The PDK used here is ASAP7 with modified .lib files: the timing, capacitance and power values were changed, while the .lef, .gds and wire RC files are unchanged. All results below are for the modified .lib, and differ from what the original PDK gives.

### src/rtl/rob_pkg.sv
// Shared types for the reorder buffer: entry layout and flush-walk FSM states.
package rob_pkg;

    localparam int PRD_W = 7;
    localparam int ARD_W = 5;

    typedef struct packed {
        logic             valid;
        logic             done;
        logic             has_rd;
        logic [ARD_W-1:0] arch_rd;
        logic [PRD_W-1:0] new_prd;
        logic [PRD_W-1:0] old_prd;
    } rob_entry_t;

    typedef enum logic {
        IDLE,
        WALK
    } rob_state_e;

endpackage

### src/rtl/rob_retire_if.sv
// Rename/execute/retire handshake bundle of the reorder buffer.
// master = rename/execute side, slave = rob_retire.
interface rob_retire_if #(
    parameter int DEPTH = 32,
    parameter int PRD_W = 7,
    parameter int ARD_W = 5
);
    localparam int IW = $clog2(DEPTH);

    logic             alloc_valid;
    logic             alloc_ready;
    logic             alloc_has_rd;
    logic [ARD_W-1:0] alloc_arch_rd;
    logic [PRD_W-1:0] alloc_new_prd;
    logic [PRD_W-1:0] alloc_old_prd;
    logic [IW-1:0]    alloc_idx;
    logic             cmpl_valid;
    logic [IW-1:0]    cmpl_idx;
    logic             free_push;
    logic [PRD_W-1:0] free_prd;
    logic             commit_valid;
    logic [ARD_W-1:0] commit_arch_rd;
    logic [PRD_W-1:0] commit_prd;
    logic             rob_empty;

    modport master (
        output alloc_valid, alloc_has_rd, alloc_arch_rd,
        output alloc_new_prd, alloc_old_prd,
        output cmpl_valid, cmpl_idx,
        input  alloc_ready, alloc_idx,
        input  free_push, free_prd,
        input  commit_valid, commit_arch_rd, commit_prd,
        input  rob_empty
    );

    modport slave (
        input  alloc_valid, alloc_has_rd, alloc_arch_rd,
        input  alloc_new_prd, alloc_old_prd,
        input  cmpl_valid, cmpl_idx,
        output alloc_ready, alloc_idx,
        output free_push, free_prd,
        output commit_valid, commit_arch_rd, commit_prd,
        output rob_empty
    );

endinterface

### src/rtl/rob_ptr.sv
// Wrapping ROB pointer with increment/decrement enables.
module rob_ptr #(
    parameter int W = 5
) (
    input  logic         clk,
    input  logic         rst,
    input  logic         inc,
    input  logic         dec,
    output logic [W-1:0] ptr
);

    always_ff @(posedge clk) begin
        if (rst)
            ptr <= '0;
        else if (inc && !dec)
            ptr <= ptr + W'(1);
        else if (dec && !inc)
            ptr <= ptr - W'(1);
    end

endmodule

### src/rtl/rob_retire.sv
// In-order retirement ROB feeding superseded physical registers back to free_list.
// ROB_FLUSH_EN adds flush/flush_busy and a tail-walk squash FSM.
module rob_retire
    import rob_pkg::*;
#(
    parameter int DEPTH = 32,
    parameter int PRD_W = rob_pkg::PRD_W,
    parameter int ARD_W = rob_pkg::ARD_W
) (
    input  logic       clk,
    input  logic       rst,
`ifdef ROB_FLUSH_EN
    input  logic       flush,
    output logic       flush_busy,
`endif
    rob_retire_if.slave rob
);

    localparam int IW = $clog2(DEPTH);
    localparam int CW = IW + 1;

    rob_entry_t       ent [DEPTH];
    rob_entry_t       h_ent;
    logic [IW-1:0]    head;
    logic [IW-1:0]    tail;
    logic [IW-1:0]    tail_m1;
    logic [CW-1:0]    count;
    logic             busy;
    logic             flush_go;
    logic             walk;
    logic             do_alloc;
    logic             do_cmpl;
    logic             ret;
    logic             fp;
    logic [PRD_W-1:0] fprd;
    logic [PRD_W-1:0] cprd;
    logic [ARD_W-1:0] carch;

`ifdef ROB_FLUSH_EN
    rob_state_e state;
    rob_state_e state_nx;

    always_ff @(posedge clk) begin
        if (rst)
            state <= IDLE;
        else
            state <= state_nx;
    end

    always_comb begin
        state_nx = state;
        flush_go = 1'b0;
        unique case (state)
            IDLE: begin
                if (flush && count != '0) begin
                    flush_go = 1'b1;
                    state_nx = WALK;
                end
            end
            WALK: begin
                if (count == CW'(1))
                    state_nx = IDLE;
            end
            default: state_nx = IDLE;
        endcase
    end

    assign busy       = (state == WALK);
    assign flush_busy = busy;
`else
    assign busy     = 1'b0;
    assign flush_go = 1'b0;
`endif

    assign walk    = busy;
    assign tail_m1 = tail - IW'(1);
    assign h_ent   = ent[head];

    // A flush accepted this cycle blocks every other state change.
    assign rob.alloc_ready = (count != CW'(DEPTH)) && !busy && !flush_go;
    assign do_alloc = rob.alloc_valid && rob.alloc_ready;
    assign ret      = h_ent.valid && h_ent.done && !busy && !flush_go;
    assign do_cmpl  = rob.cmpl_valid && ent[rob.cmpl_idx].valid
                      && !busy && !flush_go;

    rob_ptr #(.W(IW)) u_head (
        .clk (clk),
        .rst (rst),
        .inc (ret),
        .dec (1'b0),
        .ptr (head)
    );

    rob_ptr #(.W(IW)) u_tail (
        .clk (clk),
        .rst (rst),
        .inc (do_alloc),
        .dec (walk),
        .ptr (tail)
    );

    always_ff @(posedge clk) begin
        if (rst) begin
            for (int i = 0; i < DEPTH; i++) begin
                ent[i].valid <= 1'b0;
                ent[i].done  <= 1'b0;
            end
        end else begin
            if (do_cmpl)
                ent[rob.cmpl_idx].done <= 1'b1;
            if (ret)
                ent[head].valid <= 1'b0;
            if (walk) begin
                ent[tail_m1].valid <= 1'b0;
                ent[tail_m1].done  <= 1'b0;
            end
            if (do_alloc) begin
                ent[tail].valid   <= 1'b1;
                ent[tail].done    <= 1'b0;
                ent[tail].has_rd  <= rob.alloc_has_rd;
                ent[tail].arch_rd <= rob.alloc_arch_rd;
                ent[tail].new_prd <= rob.alloc_new_prd;
                ent[tail].old_prd <= rob.alloc_old_prd;
            end
        end
    end

    always_ff @(posedge clk) begin
        if (rst)
            count <= '0;
        else
            count <= count + CW'(do_alloc) - CW'(ret) - CW'(walk);
    end

    // Squash walk frees the youngest new mapping; retire frees the old one.
    always_comb begin
        fp    = ret && h_ent.has_rd;
        fprd  = h_ent.old_prd;
        cprd  = h_ent.new_prd;
        carch = h_ent.arch_rd;
        if (walk) begin
            fp   = ent[tail_m1].has_rd;
            fprd = ent[tail_m1].new_prd;
        end
    end

    assign rob.alloc_idx      = tail;
    assign rob.commit_valid   = ret;
    assign rob.commit_arch_rd = carch;
    assign rob.commit_prd     = cprd;
    assign rob.free_push      = fp;
    assign rob.free_prd       = fprd;
    assign rob.rob_empty      = (count == '0);

endmodule

### src/flat_wrapper.sv
// flat-port wrapper written by rule: the top's interface ports become plain ports
module rob_retire_flat import rob_pkg::*;
#(
    parameter int DEPTH = 32,
    parameter int PRD_W = rob_pkg::PRD_W,
    parameter int ARD_W = rob_pkg::ARD_W
)
  (clk, rst, rob_alloc_valid, rob_alloc_has_rd, rob_alloc_arch_rd, rob_alloc_new_prd, rob_alloc_old_prd, rob_cmpl_valid, rob_cmpl_idx, rob_alloc_ready, rob_alloc_idx, rob_free_push, rob_free_prd, rob_commit_valid, rob_commit_arch_rd, rob_commit_prd, rob_rob_empty);
  rob_retire_if #(.DEPTH(DEPTH), .PRD_W(PRD_W), .ARD_W(ARD_W)) rob_i ();
  input  logic clk;
  input  logic rst;
  input wire logic [$bits(rob_i.alloc_valid)-1:0] rob_alloc_valid;
  input wire logic [$bits(rob_i.alloc_has_rd)-1:0] rob_alloc_has_rd;
  input wire logic [$bits(rob_i.alloc_arch_rd)-1:0] rob_alloc_arch_rd;
  input wire logic [$bits(rob_i.alloc_new_prd)-1:0] rob_alloc_new_prd;
  input wire logic [$bits(rob_i.alloc_old_prd)-1:0] rob_alloc_old_prd;
  input wire logic [$bits(rob_i.cmpl_valid)-1:0] rob_cmpl_valid;
  input wire logic [$bits(rob_i.cmpl_idx)-1:0] rob_cmpl_idx;
  output wire logic [$bits(rob_i.alloc_ready)-1:0] rob_alloc_ready;
  output wire logic [$bits(rob_i.alloc_idx)-1:0] rob_alloc_idx;
  output wire logic [$bits(rob_i.free_push)-1:0] rob_free_push;
  output wire logic [$bits(rob_i.free_prd)-1:0] rob_free_prd;
  output wire logic [$bits(rob_i.commit_valid)-1:0] rob_commit_valid;
  output wire logic [$bits(rob_i.commit_arch_rd)-1:0] rob_commit_arch_rd;
  output wire logic [$bits(rob_i.commit_prd)-1:0] rob_commit_prd;
  output wire logic [$bits(rob_i.rob_empty)-1:0] rob_rob_empty;
  assign rob_i.alloc_valid = rob_alloc_valid;
  assign rob_i.alloc_has_rd = rob_alloc_has_rd;
  assign rob_i.alloc_arch_rd = rob_alloc_arch_rd;
  assign rob_i.alloc_new_prd = rob_alloc_new_prd;
  assign rob_i.alloc_old_prd = rob_alloc_old_prd;
  assign rob_i.cmpl_valid = rob_cmpl_valid;
  assign rob_i.cmpl_idx = rob_cmpl_idx;
  assign rob_alloc_ready = rob_i.alloc_ready;
  assign rob_alloc_idx = rob_i.alloc_idx;
  assign rob_free_push = rob_i.free_push;
  assign rob_free_prd = rob_i.free_prd;
  assign rob_commit_valid = rob_i.commit_valid;
  assign rob_commit_arch_rd = rob_i.commit_arch_rd;
  assign rob_commit_prd = rob_i.commit_prd;
  assign rob_rob_empty = rob_i.rob_empty;
  rob_retire #(.DEPTH(DEPTH), .PRD_W(PRD_W), .ARD_W(ARD_W)) u_core (.clk(clk), .rst(rst), .rob(rob_i));
endmodule
### config.mk
export PLATFORM = asap7
export DESIGN_NAME = rob_retire_flat
export DESIGN_NICKNAME = d
export VERILOG_FILES = /design/src/rtl/rob_pkg.sv /design/src/rtl/rob_retire_if.sv /design/src/rtl/rob_ptr.sv /design/src/rtl/rob_retire.sv /design/src/flat_wrapper.sv
export SDC_FILE = /design/constraint.sdc
export NUM_CORES = 1
export LEC_CHECK = 0
export ABC_AREA = 1
export BUFFER_PORTS_ARGS = -buffer_cell BUFx2_ASAP7_75t_R
export CAP_MARGIN = 20
export CORE_ASPECT_RATIO = 0.6
export CORE_UTILIZATION = 58
export CORNER = WC
export CTS_CLUSTER_SIZE = 16
export DETAILED_ROUTE_END_ITERATION = 16
export HOLD_SLACK_MARGIN = 12.0
export PLACE_DENSITY = 0.77
export SYNTH_ARGS = -nofsm -noshare
export SYNTH_HDL_FRONTEND = slang
export SYNTH_SLANG_ARGS = --single-unit
export WC_NLDM_LIB_FILES = /design/modified/asap7sc7p5t_AO_RVT_SS_nldm_211120.lib /design/modified/asap7sc7p5t_INVBUF_RVT_SS_nldm_220122.lib /design/modified/asap7sc7p5t_OA_RVT_SS_nldm_211120.lib /design/modified/asap7sc7p5t_SIMPLE_RVT_SS_nldm_211120.lib /design/modified/asap7sc7p5t_SEQ_RVT_SS_nldm_220123.lib
### constraint.sdc
# times in ps, capacitances in fF
create_clock -name clk -period 2930 [get_ports clk]
set_clock_uncertainty 10 [all_clocks]
set_input_delay 146.5 -clock clk [delete_from_list [all_inputs] [get_ports clk]]
set_output_delay 146.5 -clock clk [all_outputs]
set_load 0.5 [all_outputs]
### asap7_excerpts/config.mk
# Some lines of asap7/config.mk
# The design's config.mk overrides what is set with ?=.
export DONT_USE_CELLS          = *x1p*_ASAP7* *xp*_ASAP7*
export DONT_USE_CELLS          += SDF* ICG*
export PLACE_DENSITY ?= 0.60
export MIN_ROUTING_LAYER       ?= M2
export MIN_CLK_ROUTING_LAYER   ?= M4
export MAX_ROUTING_LAYER       ?= M7
### asap7_excerpts/tech.lef
# Some lines of asap7/lef/asap7_tech_1x_201209.lef
LAYER M1
  TYPE ROUTING ;
  DIRECTION VERTICAL ;
  PITCH 0.036 ;
  WIDTH 0.018 ;
END M1
LAYER M2
  TYPE ROUTING ;
  DIRECTION HORIZONTAL ;
  WIDTH 0.018 ;
  PITCH 0.045 0.036 ;
END M2
LAYER M3
  TYPE ROUTING ;
  DIRECTION VERTICAL ;
  PITCH 0.036 ;
  WIDTH 0.018 ;
END M3
LAYER M4
  TYPE ROUTING ;
  DIRECTION HORIZONTAL ;
  PITCH 0.048 ;
  WIDTH 0.024 ;
END M4
LAYER M5
  TYPE ROUTING ;
  DIRECTION VERTICAL ;
  PITCH 0.048 ;
  WIDTH 0.024 ;
END M5
LAYER M6
  TYPE ROUTING ;
  DIRECTION HORIZONTAL ;
  PITCH 0.064 ;
  WIDTH 0.032 ;
END M6
LAYER M7
  TYPE ROUTING ;
  DIRECTION VERTICAL ;
  PITCH 0.064 ;
  WIDTH 0.032 ;
  TYPE ROUTING ;
  DIRECTION VERTICAL ;
END M7
# Some lines of asap7/lef/asap7sc7p5t_28_R_1x_220121a.lef
SITE asap7sc7p5t
  CLASS CORE ;
  SIZE 0.054 BY 0.270 ;
END asap7sc7p5t
### asap7_excerpts/setRC.tcl
# Some lines of asap7/setRC.tcl
# kohm/um and fF/um, for estimates until the routed wires are extracted.
set_layer_rc -layer M2 -resistance 4.62311E-02 -capacitance 1.84542E-01
set_layer_rc -layer M3 -resistance 3.63251E-02 -capacitance 1.53955E-01
set_layer_rc -layer M4 -resistance 2.03083E-02 -capacitance 1.89434E-01
set_layer_rc -layer M5 -resistance 1.93005E-02 -capacitance 1.71593E-01
set_layer_rc -layer M6 -resistance 1.18619E-02 -capacitance 1.76146E-01
set_layer_rc -layer M7 -resistance 1.25311E-02 -capacitance 1.47030E-01
set_wire_rc -signal -resistance 3.23151E-02 -capacitance 1.73323E-01
set_wire_rc -clock -resistance 5.13971E-02 -capacitance 1.44549E-01
### asap7_excerpts/modified/cells.lib
/* modified .lib: these are not the original PDK's values */
/* Excerpt of the modified library that the flow read. Cells: for some kinds of gate, the type with
   the most total area after synthesis (run 1). It also covers part of the worst setup path after
   synthesis (run 1). Some of that path's arcs have their delay table, with only the index points
   near the path's slews and loads. Of an arc's conditions, only those that set its delay on the
   path are kept. The other tables are samples, cut to their first index points. All files have the
   units and conditions of the first. Other cells, attributes and tables are omitted. */
/* /design/modified/asap7sc7p5t_AO_RVT_SS_nldm_211120.lib (modified) */
library (asap7sc7p5t_AO_RVT_SS_nldm_211120) {
  delay_model : table_lookup;
  capacitive_load_unit (1,ff);
  leakage_power_unit : "1pW";
  time_unit : "1ps";
  voltage_unit : "1V";
  nom_voltage : 0.63;
  lu_table_template (delay_template_7x7_x1) {
    variable_1 : input_net_transition;
    variable_2 : total_output_net_capacitance;
  }
  power_lut_template (power_template_7x7_x1) {
    variable_1 : input_transition_time;
    variable_2 : total_output_net_capacitance;
  }
  cell (AO21x1_ASAP7_75t_R) {
    area : 0.08748;
    leakage_power () {
      value : 2648.65;
    }
    pin (Y) {
      direction : output;
      function : "(A1 * A2) + (B)";
      max_capacitance : 46.08;
      internal_power () {
        related_pin : "B";
        when : "(!A1 * !A2)";
        rise_power (power_template_7x7_x1) {
          index_1 ("5, 10, 20");
          index_2 ("0.72, 1.44");
          values ( \
            "0.106512, 0.110006", \
            "0.103427, 0.107056", \
            "0.097754, 0.100965" \
          );
        }
      }
    }
    pin (A1) {
      direction : input;
      capacitance : 0.529941;
    }
    pin (A2) {
      direction : input;
      capacitance : 0.5441;
    }
    pin (B) {
      direction : input;
      capacitance : 0.545015;
    }
  }
  cell (AO32x1_ASAP7_75t_R) {
    area : 0.11664;
    pin (Y) {
      direction : output;
      function : "(A1 * A2 * A3) + (B1 * B2)";
      max_capacitance : 46.08;
      timing () {
        related_pin : "A3";
        timing_sense : positive_unate;
        timing_type : combinational;
        when : "(A1 * A2 * B1 * !B2)";
        cell_fall (delay_template_7x7_x1) {
          index_1 ("40, 80, 160, 320");
          index_2 ("0.72, 1.44");
          values ( \
            "89.3517, 98.1988", \
            "104.889, 113.927", \
            "127.243, 136.808", \
            "160.409, 170.973" \
          );
        }
      }
    }
    pin (A1) {
      direction : input;
      capacitance : 0.480987;
    }
    pin (A2) {
      direction : input;
      capacitance : 0.39434;
    }
    pin (A3) {
      direction : input;
      capacitance : 0.444089;
    }
    pin (B1) {
      direction : input;
      capacitance : 0.427854;
    }
    pin (B2) {
      direction : input;
      capacitance : 0.384287;
    }
  }
}
/* /design/modified/asap7sc7p5t_INVBUF_RVT_SS_nldm_220122.lib (modified) */
library (asap7sc7p5t_INVBUF_RVT_SS_nldm_211120) {
  lu_table_template (delay_template_7x7_x1) {
    variable_1 : input_net_transition;
    variable_2 : total_output_net_capacitance;
  }
  cell (BUFx2_ASAP7_75t_R) {
    area : 0.0729;
    leakage_power () {
      value : 2866.57;
    }
    pin (Y) {
      direction : output;
      function : "A";
      max_capacitance : 92.16;
    }
    pin (A) {
      direction : input;
      capacitance : 0.35455;
    }
  }
  cell (BUFx6f_ASAP7_75t_R) {
    area : 0.1458;
    pin (Y) {
      direction : output;
      function : "A";
      max_capacitance : 184.32;
      timing () {
        related_pin : "A";
        timing_sense : positive_unate;
        timing_type : combinational;
        cell_rise (delay_template_7x7_x1) {
          index_1 ("40, 80");
          index_2 ("5.76, 11.52, 23.04");
          values ( \
            "64.8126, 76.8447, 99.4402", \
            "81.6842, 93.8872, 116.571" \
          );
        }
      }
    }
    pin (A) {
      direction : input;
      capacitance : 0.783468;
    }
  }
  cell (INVx1_ASAP7_75t_R) {
    area : 0.04374;
    leakage_power () {
      value : 876.876;
    }
    pin (Y) {
      direction : output;
      function : "!A";
      max_capacitance : 46.08;
      timing () {
        related_pin : "A";
        timing_sense : negative_unate;
        timing_type : combinational;
        cell_rise (delay_template_7x7_x1) {
          index_1 ("5, 10");
          index_2 ("0.72, 1.44");
          values ( \
            "16.0964, 23.6897", \
            "18.9629, 26.6087" \
          );
        }
      }
    }
    pin (A) {
      direction : input;
      capacitance : 0.44565;
    }
  }
}
/* /design/modified/asap7sc7p5t_OA_RVT_SS_nldm_211120.lib (modified) */
library (asap7sc7p5t_OA_RVT_SS_nldm_211120) {
  lu_table_template (delay_template_7x7_x1) {
    variable_1 : input_net_transition;
    variable_2 : total_output_net_capacitance;
  }
  cell (OA21x2_ASAP7_75t_R) {
    area : 0.10206;
    leakage_power () {
      value : 5365.71;
    }
    pin (Y) {
      direction : output;
      function : "(A1 * B) + (A2 * B)";
      max_capacitance : 92.16;
      timing () {
        related_pin : "B";
        timing_sense : positive_unate;
        timing_type : combinational;
        when : "(A1 * !A2)";
        cell_rise (delay_template_7x7_x1) {
          index_1 ("40, 80, 160");
          index_2 ("1.44, 2.88");
          values ( \
            "54.655, 62.5299", \
            "65.8806, 73.9851", \
            "82.2263, 90.7011" \
          );
        }
      }
    }
    pin (A1) {
      direction : input;
      capacitance : 0.343713;
    }
    pin (A2) {
      direction : input;
      capacitance : 0.363759;
    }
    pin (B) {
      direction : input;
      capacitance : 0.356177;
    }
  }
}
/* /design/modified/asap7sc7p5t_SIMPLE_RVT_SS_nldm_211120.lib (modified) */
library (asap7sc7p5t_SIMPLE_RVT_SS_nldm_211120) {
  lu_table_template (delay_template_7x7_x1) {
    variable_1 : input_net_transition;
    variable_2 : total_output_net_capacitance;
  }
  power_lut_template (power_template_7x7_x1) {
    variable_1 : input_transition_time;
    variable_2 : total_output_net_capacitance;
  }
  cell (AND3x1_ASAP7_75t_R) {
    area : 0.08748;
    leakage_power () {
      value : 2879.9;
    }
    pin (Y) {
      direction : output;
      function : "(A * B * C)";
      max_capacitance : 46.08;
      timing () {
        related_pin : "A";
        timing_sense : positive_unate;
        timing_type : combinational;
        cell_rise (delay_template_7x7_x1) {
          index_1 ("5, 10");
          index_2 ("0.72, 1.44, 2.88");
          values ( \
            "59.2243, 69.998, 88.6889", \
            "61.4598, 72.1701, 90.9144" \
          );
        }
      }
    }
    pin (A) {
      direction : input;
      capacitance : 0.526721;
    }
    pin (B) {
      direction : input;
      capacitance : 0.490688;
    }
    pin (C) {
      direction : input;
      capacitance : 0.489929;
    }
  }
  cell (FAx1_ASAP7_75t_R) {
    area : 0.20412;
    leakage_power () {
      value : 2989.03;
    }
    pin (CON) {
      direction : output;
      function : "(!A * !B) + (!A * !CI) + (!B * !CI)";
      max_capacitance : 46.08;
      timing () {
        related_pin : "B";
        timing_sense : negative_unate;
        timing_type : combinational;
        when : "(A * !CI)";
        cell_fall (delay_template_7x7_x1) {
          index_1 ("40, 80, 160");
          index_2 ("1.44, 2.88");
          values ( \
            "60.0289, 79.131", \
            "78.8066, 99.7896", \
            "104.672, 133.124" \
          );
        }
      }
    }
    pin (SN) {
      direction : output;
      function : "(A * B * !CI) + (A * !B * CI) + (!A * B * CI) + (!A * !B * !CI)";
      max_capacitance : 46.08;
    }
    pin (A) {
      direction : input;
      capacitance : 1.59735;
    }
    pin (B) {
      direction : input;
      capacitance : 1.74778;
    }
    pin (CI) {
      direction : input;
      capacitance : 1.32629;
    }
  }
  cell (NAND2x1_ASAP7_75t_R) {
    area : 0.08748;
    leakage_power () {
      value : 1570.65;
    }
    pin (Y) {
      direction : output;
      function : "(!A) + (!B)";
      max_capacitance : 46.08;
      timing () {
        related_pin : "B";
        timing_sense : negative_unate;
        timing_type : combinational;
        cell_rise (delay_template_7x7_x1) {
          index_1 ("20, 40");
          index_2 ("0.72, 1.44");
          values ( \
            "25.0936, 31.9172", \
            "33.0409, 42.0244" \
          );
        }
      }
    }
    pin (A) {
      direction : input;
      capacitance : 0.656678;
    }
    pin (B) {
      direction : input;
      capacitance : 0.656355;
    }
  }
  cell (NOR2x1_ASAP7_75t_R) {
    area : 0.08748;
    leakage_power () {
      value : 2772.69;
    }
    pin (Y) {
      direction : output;
      function : "(!A * !B)";
      max_capacitance : 46.08;
      timing () {
        related_pin : "B";
        timing_sense : negative_unate;
        timing_type : combinational;
        cell_fall (delay_template_7x7_x1) {
          index_1 ("40, 80, 160");
          index_2 ("0.72, 1.44, 2.88");
          values ( \
            "25.9531, 32.5101, 42.7514", \
            "35.1463, 44.3781, 58.4322", \
            "48.4328, 61.0251, 80.83" \
          );
        }
      }
      internal_power () {
        related_pin : "B";
        rise_power (power_template_7x7_x1) {
          index_1 ("5, 10, 20");
          index_2 ("0.72, 1.44");
          values ( \
            "0.159366, 0.161685", \
            "0.155093, 0.157875", \
            "0.151646, 0.153909" \
          );
        }
      }
    }
    pin (A) {
      direction : input;
      capacitance : 0.846185;
    }
    pin (B) {
      direction : input;
      capacitance : 0.860089;
    }
  }
  cell (OR3x1_ASAP7_75t_R) {
    area : 0.08748;
    leakage_power () {
      value : 1261.83;
    }
    pin (Y) {
      direction : output;
      function : "(A) + (B) + (C)";
      max_capacitance : 46.08;
      timing () {
        related_pin : "C";
        timing_sense : positive_unate;
        timing_type : combinational;
        cell_fall (delay_template_7x7_x1) {
          index_1 ("10, 20, 40");
          index_2 ("0.72, 1.44");
          values ( \
            "47.383, 53.2996", \
            "49.5301, 55.4376", \
            "53.4588, 59.3592" \
          );
        }
      }
    }
    pin (A) {
      direction : input;
      capacitance : 0.444835;
    }
    pin (B) {
      direction : input;
      capacitance : 0.413831;
    }
    pin (C) {
      direction : input;
      capacitance : 0.414253;
    }
  }
  cell (XNOR2x2_ASAP7_75t_R) {
    area : 0.16038;
    leakage_power () {
      value : 5805.53;
    }
    pin (Y) {
      direction : output;
      function : "(A * B) + (!A * !B)";
      max_capacitance : 92.16;
      timing () {
        related_pin : "A";
        timing_sense : positive_unate;
        timing_type : combinational;
        when : "B";
        cell_rise (delay_template_7x7_x1) {
          index_1 ("5, 10");
          index_2 ("1.44, 2.88");
          values ( \
            "56.3953, 66.8031", \
            "58.7358, 69.1472" \
          );
        }
      }
    }
    pin (A) {
      direction : input;
      capacitance : 0.902191;
    }
    pin (B) {
      direction : input;
      capacitance : 0.858791;
    }
  }
}
/* /design/modified/asap7sc7p5t_SEQ_RVT_SS_nldm_220123.lib (modified) */
library (asap7sc7p5t_SEQ_RVT_SS_nldm_220123) {
  lu_table_template (delay_template_7x7) {
    variable_1 : input_net_transition;
    variable_2 : total_output_net_capacitance;
  }
  power_lut_template (passive_power_template_7x1) {
    variable_1 : input_transition_time;
  }
  cell (DFFHQNx1_ASAP7_75t_R) {
    area : 0.2916;
    leakage_power () {
      value : 6013.14;
    }
    pin (QN) {
      direction : output;
      function : "IQN";
      max_capacitance : 46.08;
      timing () {
        related_pin : "CLK";
        timing_sense : non_unate;
        timing_type : rising_edge;
        cell_fall (delay_template_7x7) {
          index_1 ("5, 10, 20");
          index_2 ("0.72, 1.44");
          values ( \
            "83.4214, 93.4743", \
            "85.615, 95.6627", \
            "89.9937, 100.041" \
          );
        }
      }
    }
    pin (CLK) {
      direction : input;
      capacitance : 0.379642;
      internal_power () {
        when : "(!D * !QN)";
        fall_power (passive_power_template_7x1) {
          index_1 ("5, 10, 20");
          values ( \
            "0.379094, 0.377327, 0.373886" \
          );
        }
      }
    }
    pin (D) {
      direction : input;
      capacitance : 0.446017;
    }
    ff (IQN,IQNN) {
      clocked_on : "CLK";
      next_state : "!D";
    }
  }
}
(results with the modified .lib)
Use of the excerpt's cells after synthesis (run 1)
{ "synth_cell_usage": {"columns": ["cell_type", "count", "area_um2"], "rows": [
  ["DFFHQNx1", 725, 211.410],
  ["AO21x1", 1184, 103.576],
  ["NOR2x1", 601, 52.575],
  ["BUFx2", 336, 24.494],
  ["NAND2x1", 151, 13.209],
  ["AND3x1", 143, 12.510],
  ["OA21x2", 115, 11.737],
  ["OR3x1", 131, 11.460],
  ["BUFx6f", 56, 8.165],
  ["INVx1", 88, 3.849],
  ["XNOR2x2", 3, 0.481],
  ["FAx1", 1, 0.204],
  ["AO32x1", 1, 0.117],
  ["types not in the excerpt (26)", 416, 47.137],
  ["all cells", 3951, 500.925]
]} }

Slew, load and delay along the worst setup path after synthesis (run 1)
OpenSTA, ideal clock, no wires.
{ "synth_launch": {"kind": "reg2reg", "launch_clk_at_ps": 0.0} }
{ "synth_arcs": {"columns": ["cell_type", "pins", "edges", "in_slew_ps", "fanout", "load_cap_fF", "arc_delay_ps", "t_out_ps"], "rows": [
  ["DFFHQNx1", "CLK to QN", "rise to fall", 0.0, 1, 0.78, 82.1, 82.1],
  ["BUFx6f", "A to Y", "fall to fall", 38.0, 6, 3.64, 63.9, 146.0],
  ["BUFx6f", "A to Y", "fall to fall", 25.2, 10, 7.41, 63.4, 209.4],
  ["OR3x1", "C to Y", "fall to fall", 35.4, 1, 0.66, 52.0, 261.4],
  ["NAND2x1", "B to Y", "fall to rise", 20.5, 1, 0.86, 26.6, 288.0],
  ["NOR2x1", "B to Y", "rise to fall", 53.8, 1, 0.58, 27.7, 315.7],
  ["OAI21x1", "A2 to Y", "fall to rise", 26.7, 1, 0.86, 28.9, 344.6],
  ["NOR2x1", "B to Y", "rise to fall", 42.0, 2, 1.60, 34.2, 378.9],
  ["OAI22x1", "A2 to Y", "fall to rise", 35.3, 3, 2.10, 45.9, 424.7],
  ["BUFx6f", "A to Y", "rise to rise", 73.3, 10, 6.31, 80.0, 504.7],
  ["NOR2x1", "B to Y", "rise to fall", 41.3, 2, 1.10, 29.7, 534.5],
  ["OAI21x1", "A1 to Y", "fall to rise", 45.3, 2, 2.24, 50.2, 584.6],
  ["FAx1", "B to CON", "rise to fall", 67.7, 3, 1.84, 78.8, 663.4],
  ["AO32x1", "A3 to Y", "fall to fall", 91.4, 2, 1.25, 114.8, 778.2],
  ["AOI21x1", "A2 to Y", "fall to rise", 41.9, 1, 0.36, 33.7, 811.9],
  ["OA21x2", "B to Y", "rise to rise", 56.9, 1, 0.35, 53.4, 865.3],
  ["BUFx2", "A to Y", "rise to rise", 17.4, 1, 0.45, 45.1, 910.4]
]} }
{ "synth_capture": {"arrival_ps": 910.4, "required_ps": 2884.3, "setup_slack_ps": 1974.0} }

(results with the modified .lib)
==> impl_metrics.yaml, run 1 <==
outcome:
  outcome: "completed"
routing:
  postRouteAntennaNets: 0
  wl_m2_um: 4540
  viasPerCell: 8.61
  drt_first_iter_violations: 895
  drcViolationCount: 0
  m3_length_um: 4950
  first_pass_iters: 4
  routed_wirelength_um: 11300
  avgRoutedWirePerCell_um: 2.89
  wl_m4_um: 1680
  vias: 33773
power_and_ir_drop:
  p_int_w: 0.000385
  clkPwrFrac: 0.354
  powerDensity_nw_per_um2: 1010
  vdd_drop_max_mv: 0.931
  pwr-share-seq: 0.474
  power.share.switching: 0.222
  total_switching_power_w: 0.000113
  p_comb_frac: 0.172
  leakagePower_nw: 11900
finish:
  final_cell_mix: "AO21x1, DFFHQNx1, NOR2x1, NAND2x1, AND3x1"
  final_common_cell: "AO21x1"
  syn_to_final_growth_pct: 0.367
  layout-drive-gt1-share: 0.150
  antennaDiodeCount: 0
  nNetsFinal: 3720
  regArea_um2: 212
  fillers: 4349
  multiInputGateArea_um2: 244
place:
  preCtsSetupSlack_ps: 1617
  gp_congestion: 0.565
  dp_hpwl_um: 6370
  numPortBuffers: 56
grt:
  gr-max-usage-layer: "M2"
  grt_overflow: 0
  grt_pass1_vias: 28688
  use_m4: 0.0368
  grt_pass1_wl_um: 16700
  track_usage: 0.133
  use_m2: 0.359
  grt_max_degree: 114
  use_m3: 0.243
timing:
  fin_crit_ps: 1660
  setup_viol: 0
  rsz0062_at_grt: "no"
  slew_violations: 0
  fmax_mhz: 602
  fin_ws_ps: 1270
  timing.slew.headroom: 0.00659
  timing.final.crit_share: 0.566
  worst_pin_slew_ps: 318
  hold_violations: 0
  setup_tns_ps: 0
floorplanning:
  die_w_um: 39.9
  ioPinCount: 57
  core_um2: 860
  floorplan.rows: 84
  initial_core_util: 0.583
  die_y_um: 24.8
  die_area_um2: 989
cts:
  clk_latency_ps: 268
  clk_pin_slew_ps: 41
  cts_tree: "done"
  cts_buffers: 51
  cts_sinks: 725
  cts_max_level: 2
  cts_resized: 0
  cts-root-buf: "BUFx8"
  hold_buffers: 10
  clock_tree.buffer_depth: 3
  cts_setup_buffers: 0
critical_path:
  worstPathRequired_ps: 2774
  worstSetupPathType: "register to output port"
  r2r_cells: 15
  worstSetupEndpointType: "output port"
  worst_setup_path_start_kind: "register"
  arrival_ps: 1503
  r2r_end: "u_core.count[4]"
  r2r_slack_ps: 1698
  critical_path.max_fanout: 113
job:
  drv_cap: 0
synth:
  synth.net_count: 3981
  synth.yosys.seq_area_share: 0.422
  synth_area_um2: 501
  yosysUniqueCellTypes: 39
  post_synth.cell_area_avg_um2: 0.127
  synth.ff_latch_count: 725
  synth_warnings: 1
  syn_inst: 3951
min_path:
  hold_path_startpoint: "rob_alloc_new_prd[5]"
  hold_path_class: "input pin to register"
  whs_path_depth: 3
  hold_end: "u_core.ent[20][12]"
==> per-layer routing <==
| layer | part of all wire | vias up |
|---|---|---|
| M7 | 0 | - |
| M6 | 0 | 0 |
| M5 | 0.014 | 2 |
| M4 | 0.15 | 193 |
| M3 | 0.44 | 2553 |
| M2 | 0.40 | 18412 |
| M1 | - | 12613 |
==> synth_stat cells (all sizes together) <==
master / instances / area [µm²]
INV: 103 / 4.91
AO32: 1 / 0.117
XNOR2: 3 / 0.481
OA21: 115 / 11.7
NAND2: 158 / 14.2
NOR3: 17 / 2.73
FA: 1 / 0.204
BUF: 467 / 40.4
OR4: 2 / 0.204
OA211: 30 / 3.50
AOI221: 1 / 0.204
AND3: 146 / 13.1
DFFHQN: 725 / 211
XOR2: 1 / 0.160
OAI22: 17 / 2.48
AND2: 21 / 1.90
AOI21: 35 / 4.08
OAI21: 62 / 7.23
AOI211: 2 / 0.350
OA22: 6 / 0.875
NAND3: 2 / 0.321
AO21: 1207 / 106
NOR2: 632 / 57.1
OR2: 66 / 5.77
OR3: 131 / 11.5
==> cell families (layout without fill, tap and decap cells) <==
kind of cell,Yosys count,count (layout),synth area share
buffers and inverters,570,330,0.0905
xor gates and xnor gates,4,4,0.00128
adders and majority gates,1,1,0.000407
and+or+nand+nor,1175,1175,0.213
DFF,725,725,0.422
AOI/OAI and AO/OA,1476,1476,0.272
==> power by group through the flow <==
stage                     sequential [W]  clock [W]  combinational [W]
after floorplan                 0.000247          0          0.0000829
after global placement          0.000249          0          0.0000865
after detailed placement        0.000249          0          0.0000875
after CTS                       0.000242   0.000180          0.0000880
after global routing            0.000242   0.000188          0.0000917
final                           0.000242   0.000180          0.0000878
==> how the worst max path moves through the flow <==
stage                     slack (ps)  startpoint           endpoint  cells past startpoint
after CTS                       1325    register  rob_commit_prd[2]                     12
after detailed placement        1617    register  rob_commit_prd[2]                     12
after floorplan                 1974    register    u_core.count[4]                     16
after global routing            1265    register      rob_free_push                     11
after global placement          1620    register  rob_commit_prd[2]                     12
final                           1270    register      rob_free_push                     11
==> critical path, stage by stage, from the launching register on <==
cell and delay (ps):
DFFHQNx3 159, INVx11 115, BUFx6f 206, BUFx6f 193, AO21x1 96, AOI21x1 31, OR3x1 58, AND3x1 50
OAI21x1 37, AO21x1 97, INVx1 36, BUFx2 68
==> sequential cells by signal (all words and copies together), names as in the netlist, named ones only <==
| register | cells |
|---|---|
| u_core.count | 6 |
| u_core.ent | 704 |
| u_core.u_head.ptr | 5 |
| u_core.u_tail.ptr | 5 |
==> through the flow <==
stage           util  power [W]  area, µm²  hold WS (ps)  instances
2_1_floorplan      -   0.000330        501          86.8       3951
3_3_place_gp   0.563   0.000336        484          92.8       3836
3_5_place_dp   0.563   0.000337        484          93.2       3836
4_1_cts        0.585   0.000510        503          12.7       3920
5_1_grt        0.585   0.000522        503          13.5       3922
6_report       0.585   0.000510        503          28.2       3922
==> area by class of cell <==
class,instances,area share
sequential,725,0.421
timing repair buffer,153,0.0346
clock inverter,3,0.00171
inverter,103,0.0104
multi-input combinational,2656,0.486
tap,211,0.0122
clock buffer,71,0.0346
Power figures use the tool's default switching activity.
==> run 2: changes to the inputs <==
ABC_AREA = 0   (was 1)
clock period = 1679 ps   (was 2930 ps; I/O delays follow)
(results with the modified .lib)
==> run 2 against run 1 <==
Sequential share of layout area is 0.98 points lower; synthesized cell count increased by 3.8%; area after synthesis increased by 0.20%; non-clock buffer count up 29; clock-buffer cell count shrank 9; sequential cell count did not move; combinational power grew 39%; sequential power up 64%; die area is 0.19% higher; via count grew 2.3%; register-to-register slack lost 1400 ps.
==> impl_metrics.yaml, run 2 <==
timing:
  hold_violations: 0
  timing.slew.headroom: 0.158
  timing.final.crit_share: 0.940
  worst_pin_slew_ps: 269
  setup_viol: 0
  setup_tns_ps: 0
  fin_crit_ps: 1578
  slew_violations: 0
  rsz0062_at_grt: "no"
  fmax_mhz: 634
cts:
  clk_latency_ps: 275
  cts_buffers: 51
  clk_pin_slew_ps: 38
  cts-root-buf: "BUFx8"
  cts_tree: "done"
  cts_setup_buffers: 0
  clock_tree.buffer_depth: 3
  cts_max_level: 2
  cts_sinks: 725
job:
  drv_cap: 0
synth:
  synth_top_area_share: 0.421
  synthTopCellsByCount: "AO21x1, DFFHQNx1, NOR2x1, BUFx2, INVx1"
  synth_adder_area_share: 0.000407
  yosys.area_share.simple: 0.244
  synth_area_leaders: "DFFHQNx1, AO21x1, NOR2x1, OA211x2, NAND2x1"
  synth_comb_area_leader: "simple AND/OR/NAND/NOR gates"
  synth.net_count: 4130
  synth_area_um2: 502
  synth_warnings: 1
  synth_xor_area_frac: 0.00351
  yosysUniqueCellTypes: 32
  synth.ff_latch_count: 725
  post_synth.cell_area_avg_um2: 0.122
  synthArstFlopShare: 0
  synth.yosys.seq_area_share: 0.421
  ys.flop_type: "DFFHQNx1"
  syn_inst: 4100
  yosys.area.top_type: "DFFHQNx1"
  synth_compound_area_frac: 0.236
power_and_ir_drop:
  vdd_drop_max_mv: 1.47
  power.total_w: 0.000828
  powerDensity_nw_per_um2: 1610
  leakagePower_nw: 11800
routing:
  drcViolationCount: 0
  first_pass_iters: 6
  drt_first_iter_violations: 999
  viasPerCell: 8.34
  vias: 34563
  postRouteAntennaNets: 0
  avgRoutedWirePerCell_um: 2.71
  routed_wirelength_um: 11200
finish:
  fillers: 4464
  nNetsFinal: 3950
  largest_register_ffs: 704
  stdcell_area_um2: 515
  fin_util: 0.599
  largest_registers: "u_core.ent: 704 flops, u_core.count: 6 flops"
  layout-drive-gt1-share: 0.193
  syn_to_final_growth_pct: 2.56
  antennaDiodeCount: 0
  final_common_cell: "AO21x1"
  regMostFlops: "u_core.ent"
  final_cell_mix: "AO21x1, DFFHQNx1, NOR2x1, INVx1, NAND2x1"
place:
  dpl-instance-area_um2: 494
  gp_congestion: 0.596
  dp_hpwl_um: 6540
  numPortBuffers: 56
grt:
  grt_overflow: 0
  grt_pass1_wl_um: 16800
  grt_max_degree: 82
  track_usage: 0.133
  grt_pass1_vias: 29594
floorplanning:
  initial_core_util: 0.584
  floorplan.rows: 84
  die_area_um2: 991
  die_y_um: 24.8
  core_um2: 860
  die_w_um: 40.0
  ioPinCount: 57
critical_path:
  arrival_ps: 1484
  worstSetupEndpointType: "output port"
  r2r_cells: 13
  worstPathBufferInverterCount: 4
  max_stage_delay_ps: 195
  worstPathRequired_ps: 1585
  worstSetupPathType: "register to output port"
  crit_path_cell_trace: "BUFx6f -> BUFx6f -> BUFx6f -> NAND2x1 -> OA211x2 -> OR3x1 -> AND3x1 -> OA21x2 -> AO21x1 -> BUFx2"
  crit_slowest_cell: "BUFx6f"
  worst_setup_path_start_kind: "register"
  crit_cells: 10
  r2r_end: "u_core.count[4]"
  critical_path.max_fanout: 81
  r2r_slack_ps: 332
  path_common_cell: "BUFx6f"
  path_delay_family: "buffers and inverters"
min_path:
  whs_path_depth: 4
  hold_path_startpoint: "rob_alloc_old_prd[5]"
  hold_path_class: "input pin to register"
  hold_end: "u_core.ent[10][5]"
outcome:
  outcome: "completed"
[run 2: metrics by stage]
stage	hold WS [ps]	cells	setup WS, ps
floorplan	102	4100	533
global placement	125	4041	367
detailed placement	124	4041	364
CTS	13.1	4142	144
global route	12.6	4144	65.2
finish	25.1	4144	101
[run 2: cell families (layout without fill, tap and decap cells)]
| family | after synthesis | after routing |
|---|---|---|
| buffers and inverters | 779 | 612 |
| adder cells (fa/ha/maj) | 1 | 1 |
| AND/OR/NAND/NOR | 1395 | 1395 |
| AO/OA/AOI/OAI | 1189 | 1189 |
| XOR/XNOR | 11 | 11 |
| flip-flops | 725 | 725 |
[run 2: layout make-up]
cell class | instances | area, µm² | area share
Multi-Input combinational cell | 2596 | 243 | 0.472
Timing Repair Buffer | 182 | 19.8 | 0.0384
Inverter | 364 | 16.3 | 0.0317
Sequential cell | 725 | 212 | 0.411
Clock inverter | 4 | 1.37 | 0.00266
Tap cell | 211 | 6.15 | 0.0120
Clock buffer | 62 | 16.5 | 0.0321
[run 2: per-layer routing]
metal | up-vias | global-route usage | wire (µm)
M1 | 13103 | - | -
M2 | 18723 | 0.355 | 4460
M3 | 2517 | 0.243 | 4880
M4 | 217 | 0.0380 | 1720
M5 | 3 | 0.0159 | 178
M6 | 0 | 0 | 3
M7 | - | 0 | 0
[run 2: how the worst max path moves through the flow]
stage               slack, ps               to     start
floorplan                 533  u_core.count[4]  register
global placement          367  u_core.count[4]  register
detailed placement        364  u_core.count[4]  register
CTS                       144  rob_free_prd[5]  register
global route               65  rob_free_prd[5]  register
finish                    101  rob_free_prd[5]  register
[run 2: worst register-to-register path: stages, from the launching register on]
cell      delay [ps]
DFFHQNx3         216
BUFx6f           178
OR3x1             74
OA21x2            39
AO32x1            82
OR5x1             98
NAND2x2           78
XNOR2x2          125
OR2x2             50
FAx1              89
NOR2x1            55
AO21x1            72
XOR2x2            95
AND2x2            57
[run 2: power by group]
part           total [W]  leakage (nW)  internal (W)  switching (W)
clock network   0.000307           551      0.000184       0.000122
logic           0.000122          6810     0.0000753      0.0000401
registers       0.000398          4400      0.000375      0.0000193
total           0.000828         11800      0.000634       0.000182
[run 2: timing repair]
item,in CTS,in global routing
hold endpoints to repair,674,15
resized for setup,0,0
hold buffers,35,2
==> run 3: changes to the inputs <==
CORE_UTILIZATION = 55   (was 58)
PLACE_DENSITY = 0.73   (was 0.77)
(results with the modified .lib)
==> run 3 against run 2 <==
Sequential share of layout area shrank 0.051 points; total power is 0.26% higher; largest cell class unchanged; global-route usage decreased by 0.51 points; setup slack got worse by 30 ps.
==> impl_metrics.yaml, run 3 (synthesized netlist as in run 2, its figures left out) <==
routing:
  viasPerCell: 8.26
  first_pass_iters: 4
  top_layer: "M5"
  routed_wirelength_um: 11400
  wl_m2_um: 4710
  m3_length_um: 5000
  vias: 34294
  drt_first_iter_violations: 1079
  drcViolationCount: 0
  wl_m4_um: 1510
  avgRoutedWirePerCell_um: 2.74
  postRouteAntennaNets: 0
timing:
  worst_pin_slew_ps: 291
  timing.slew.headroom: 0.0894
  fmax_mhz: 622
  fin_crit_ps: 1608
  timing.final.crit_share: 0.957
  hold_violations: 0
  setup_viol: 0
  setup_tns_ps: 0
  rsz0062_at_grt: "no"
  slew_violations: 0
cts:
  cts_tree: "done"
  cts-root-buf: "BUFx8"
  cts_max_level: 2
  clk_latency_ps: 266
  cts_setup_buffers: 0
  cts_buffers: 51
  clock_tree.buffer_depth: 3
  clk_pin_slew_ps: 38
  cts_sinks: 725
finish:
  syn_to_final_growth_pct: 2.69
  regArea_um2: 212
  stdcell_count: 4152
  nNetsFinal: 3954
  antennaDiodeCount: 0
  final_cell_mix: "AO21x1, DFFHQNx1, NOR2x1, INVx1, NAND2x1"
  largest_registers: "u_core.ent: 704 flops, u_core.count: 6 flops"
  final_common_cell: "AO21x1"
  regMostFlops: "u_core.ent"
  fillers: 4801
  multiInputGateArea_um2: 243
  largest_register_ffs: 704
  layout-drive-gt1-share: 0.194
critical_path:
  crit_path_cell_trace: "BUFx6f -> BUFx6f -> BUFx6f -> AND2x2 -> AO21x1 -> OA21x2 -> OAI21x1 -> OA211x2 -> AO21x1 -> AO21x1 -> BUFx2"
  path_delay_family: "buffers and inverters"
  max_stage_delay_ps: 227
  worst_setup_path_start_kind: "register"
  crit_slowest_cell: "DFFHQNx3"
  worstSetupPathType: "register to output port"
  arrival_ps: 1514
  critical_path.max_fanout: 52
  worstPathRequired_ps: 1585
  worstSetupEndpointType: "output port"
  worstPathBufferInverterCount: 4
floorplanning:
  floorplan.rows: 86
  die_w_um: 41
  initial_core_util: 0.555
  core_um2: 904
  ioPinCount: 57
  die_area_um2: 1040
  die_y_um: 25.4
grt:
  track_usage: 0.128
  grt_pass1_vias: 28907
  grt_overflow: 0
  grt_max_degree: 75
  grt_pass1_wl_um: 16700
place:
  dp_hpwl_um: 6570
  place_inst: 4055
  gp_congestion: 0.582
  numPortBuffers: 56
job:
  drv_cap: 0
power_and_ir_drop:
  vdd_drop_max_mv: 0.746
  powerDensity_nw_per_um2: 1610
  power.total_w: 0.000830
  leakagePower_nw: 11800
outcome:
  outcome: "completed"
min_path:
  hold_path_class: "input pin to register"
## run 3: changes by cell type in the layout (fill, tap and decap cells not counted), sizes merged
cell     previous run  this run
CKINVDC             4         1
BUF               244       250
## run 3: worst register-to-register path, delay by kind of cell (launching register included)
kind | cells | stage delay, ps
flops | 1 | 214
simple gates | 6 | 458
fa+ha+maj | 1 | 91
compound gates | 2 | 162
xor+xnor | 2 | 221
buf+inv | 1 | 144
## run 3: per-layer routing
layer,GRT usage,up-vias
M1,-,13110
M2,0.345,18803
M3,0.237,2224
M4,0.0318,157
M5,0.0136,0
M6,0,0
M7,0,-
## run 3: report_power, final
group / total (W) / leakage [nW] / switching, W / internal, W
registers: 0.000399 / 4400 / 0.0000196 / 0.000375
clock network: 0.000310 / 561 / 0.000121 / 0.000188
logic: 0.000121 / 6890 / 0.0000393 / 0.0000751
total: 0.000830 / 11800 / 0.000180 / 0.000638
## run 3: per-stage QoR
stage	instance area (µm²)	hold WS (ps)	utilization	setup slack [ps]
after floorplan	502	102	-	533
after global placement	496	124	0.548	374
after detailed placement	496	125	0.548	372
after CTS	515	13.7	0.570	79.2
after global routing	515	13.6	0.570	0.760
final	515	24.5	0.570	71.4
## run 3: timing repair
| action | in CTS | in global routing |
|---|---|---|
| hold buffers | 31 | 1 |
| resized for setup | 0 | 0 |
| endpoints found under the hold margin | 661 | 5 |
## run 3: layout make-up
cell class	instances	area share
clock buffers	64	0.0332
clock inverters	1	0.000622
inverters	364	0.0317
multi-input cells	2596	0.472
flip-flops and latches	725	0.410
well taps	216	0.0122
repair buffers	186	0.0402
## run 3: path summary, 6_finish.rpt
check | from | slack [ps] | cells after the start | to
max | register | 71 | 11 | rob_commit_arch_rd[2]
min | rob_alloc_new_prd[0] | 24 | 4 | u_core.ent[14][7]
max reg2reg | register | 349 | 12 | u_core.count[4]
min reg2reg | u_core.ent[23][15] | 128 | 2 | u_core.ent[23][15]
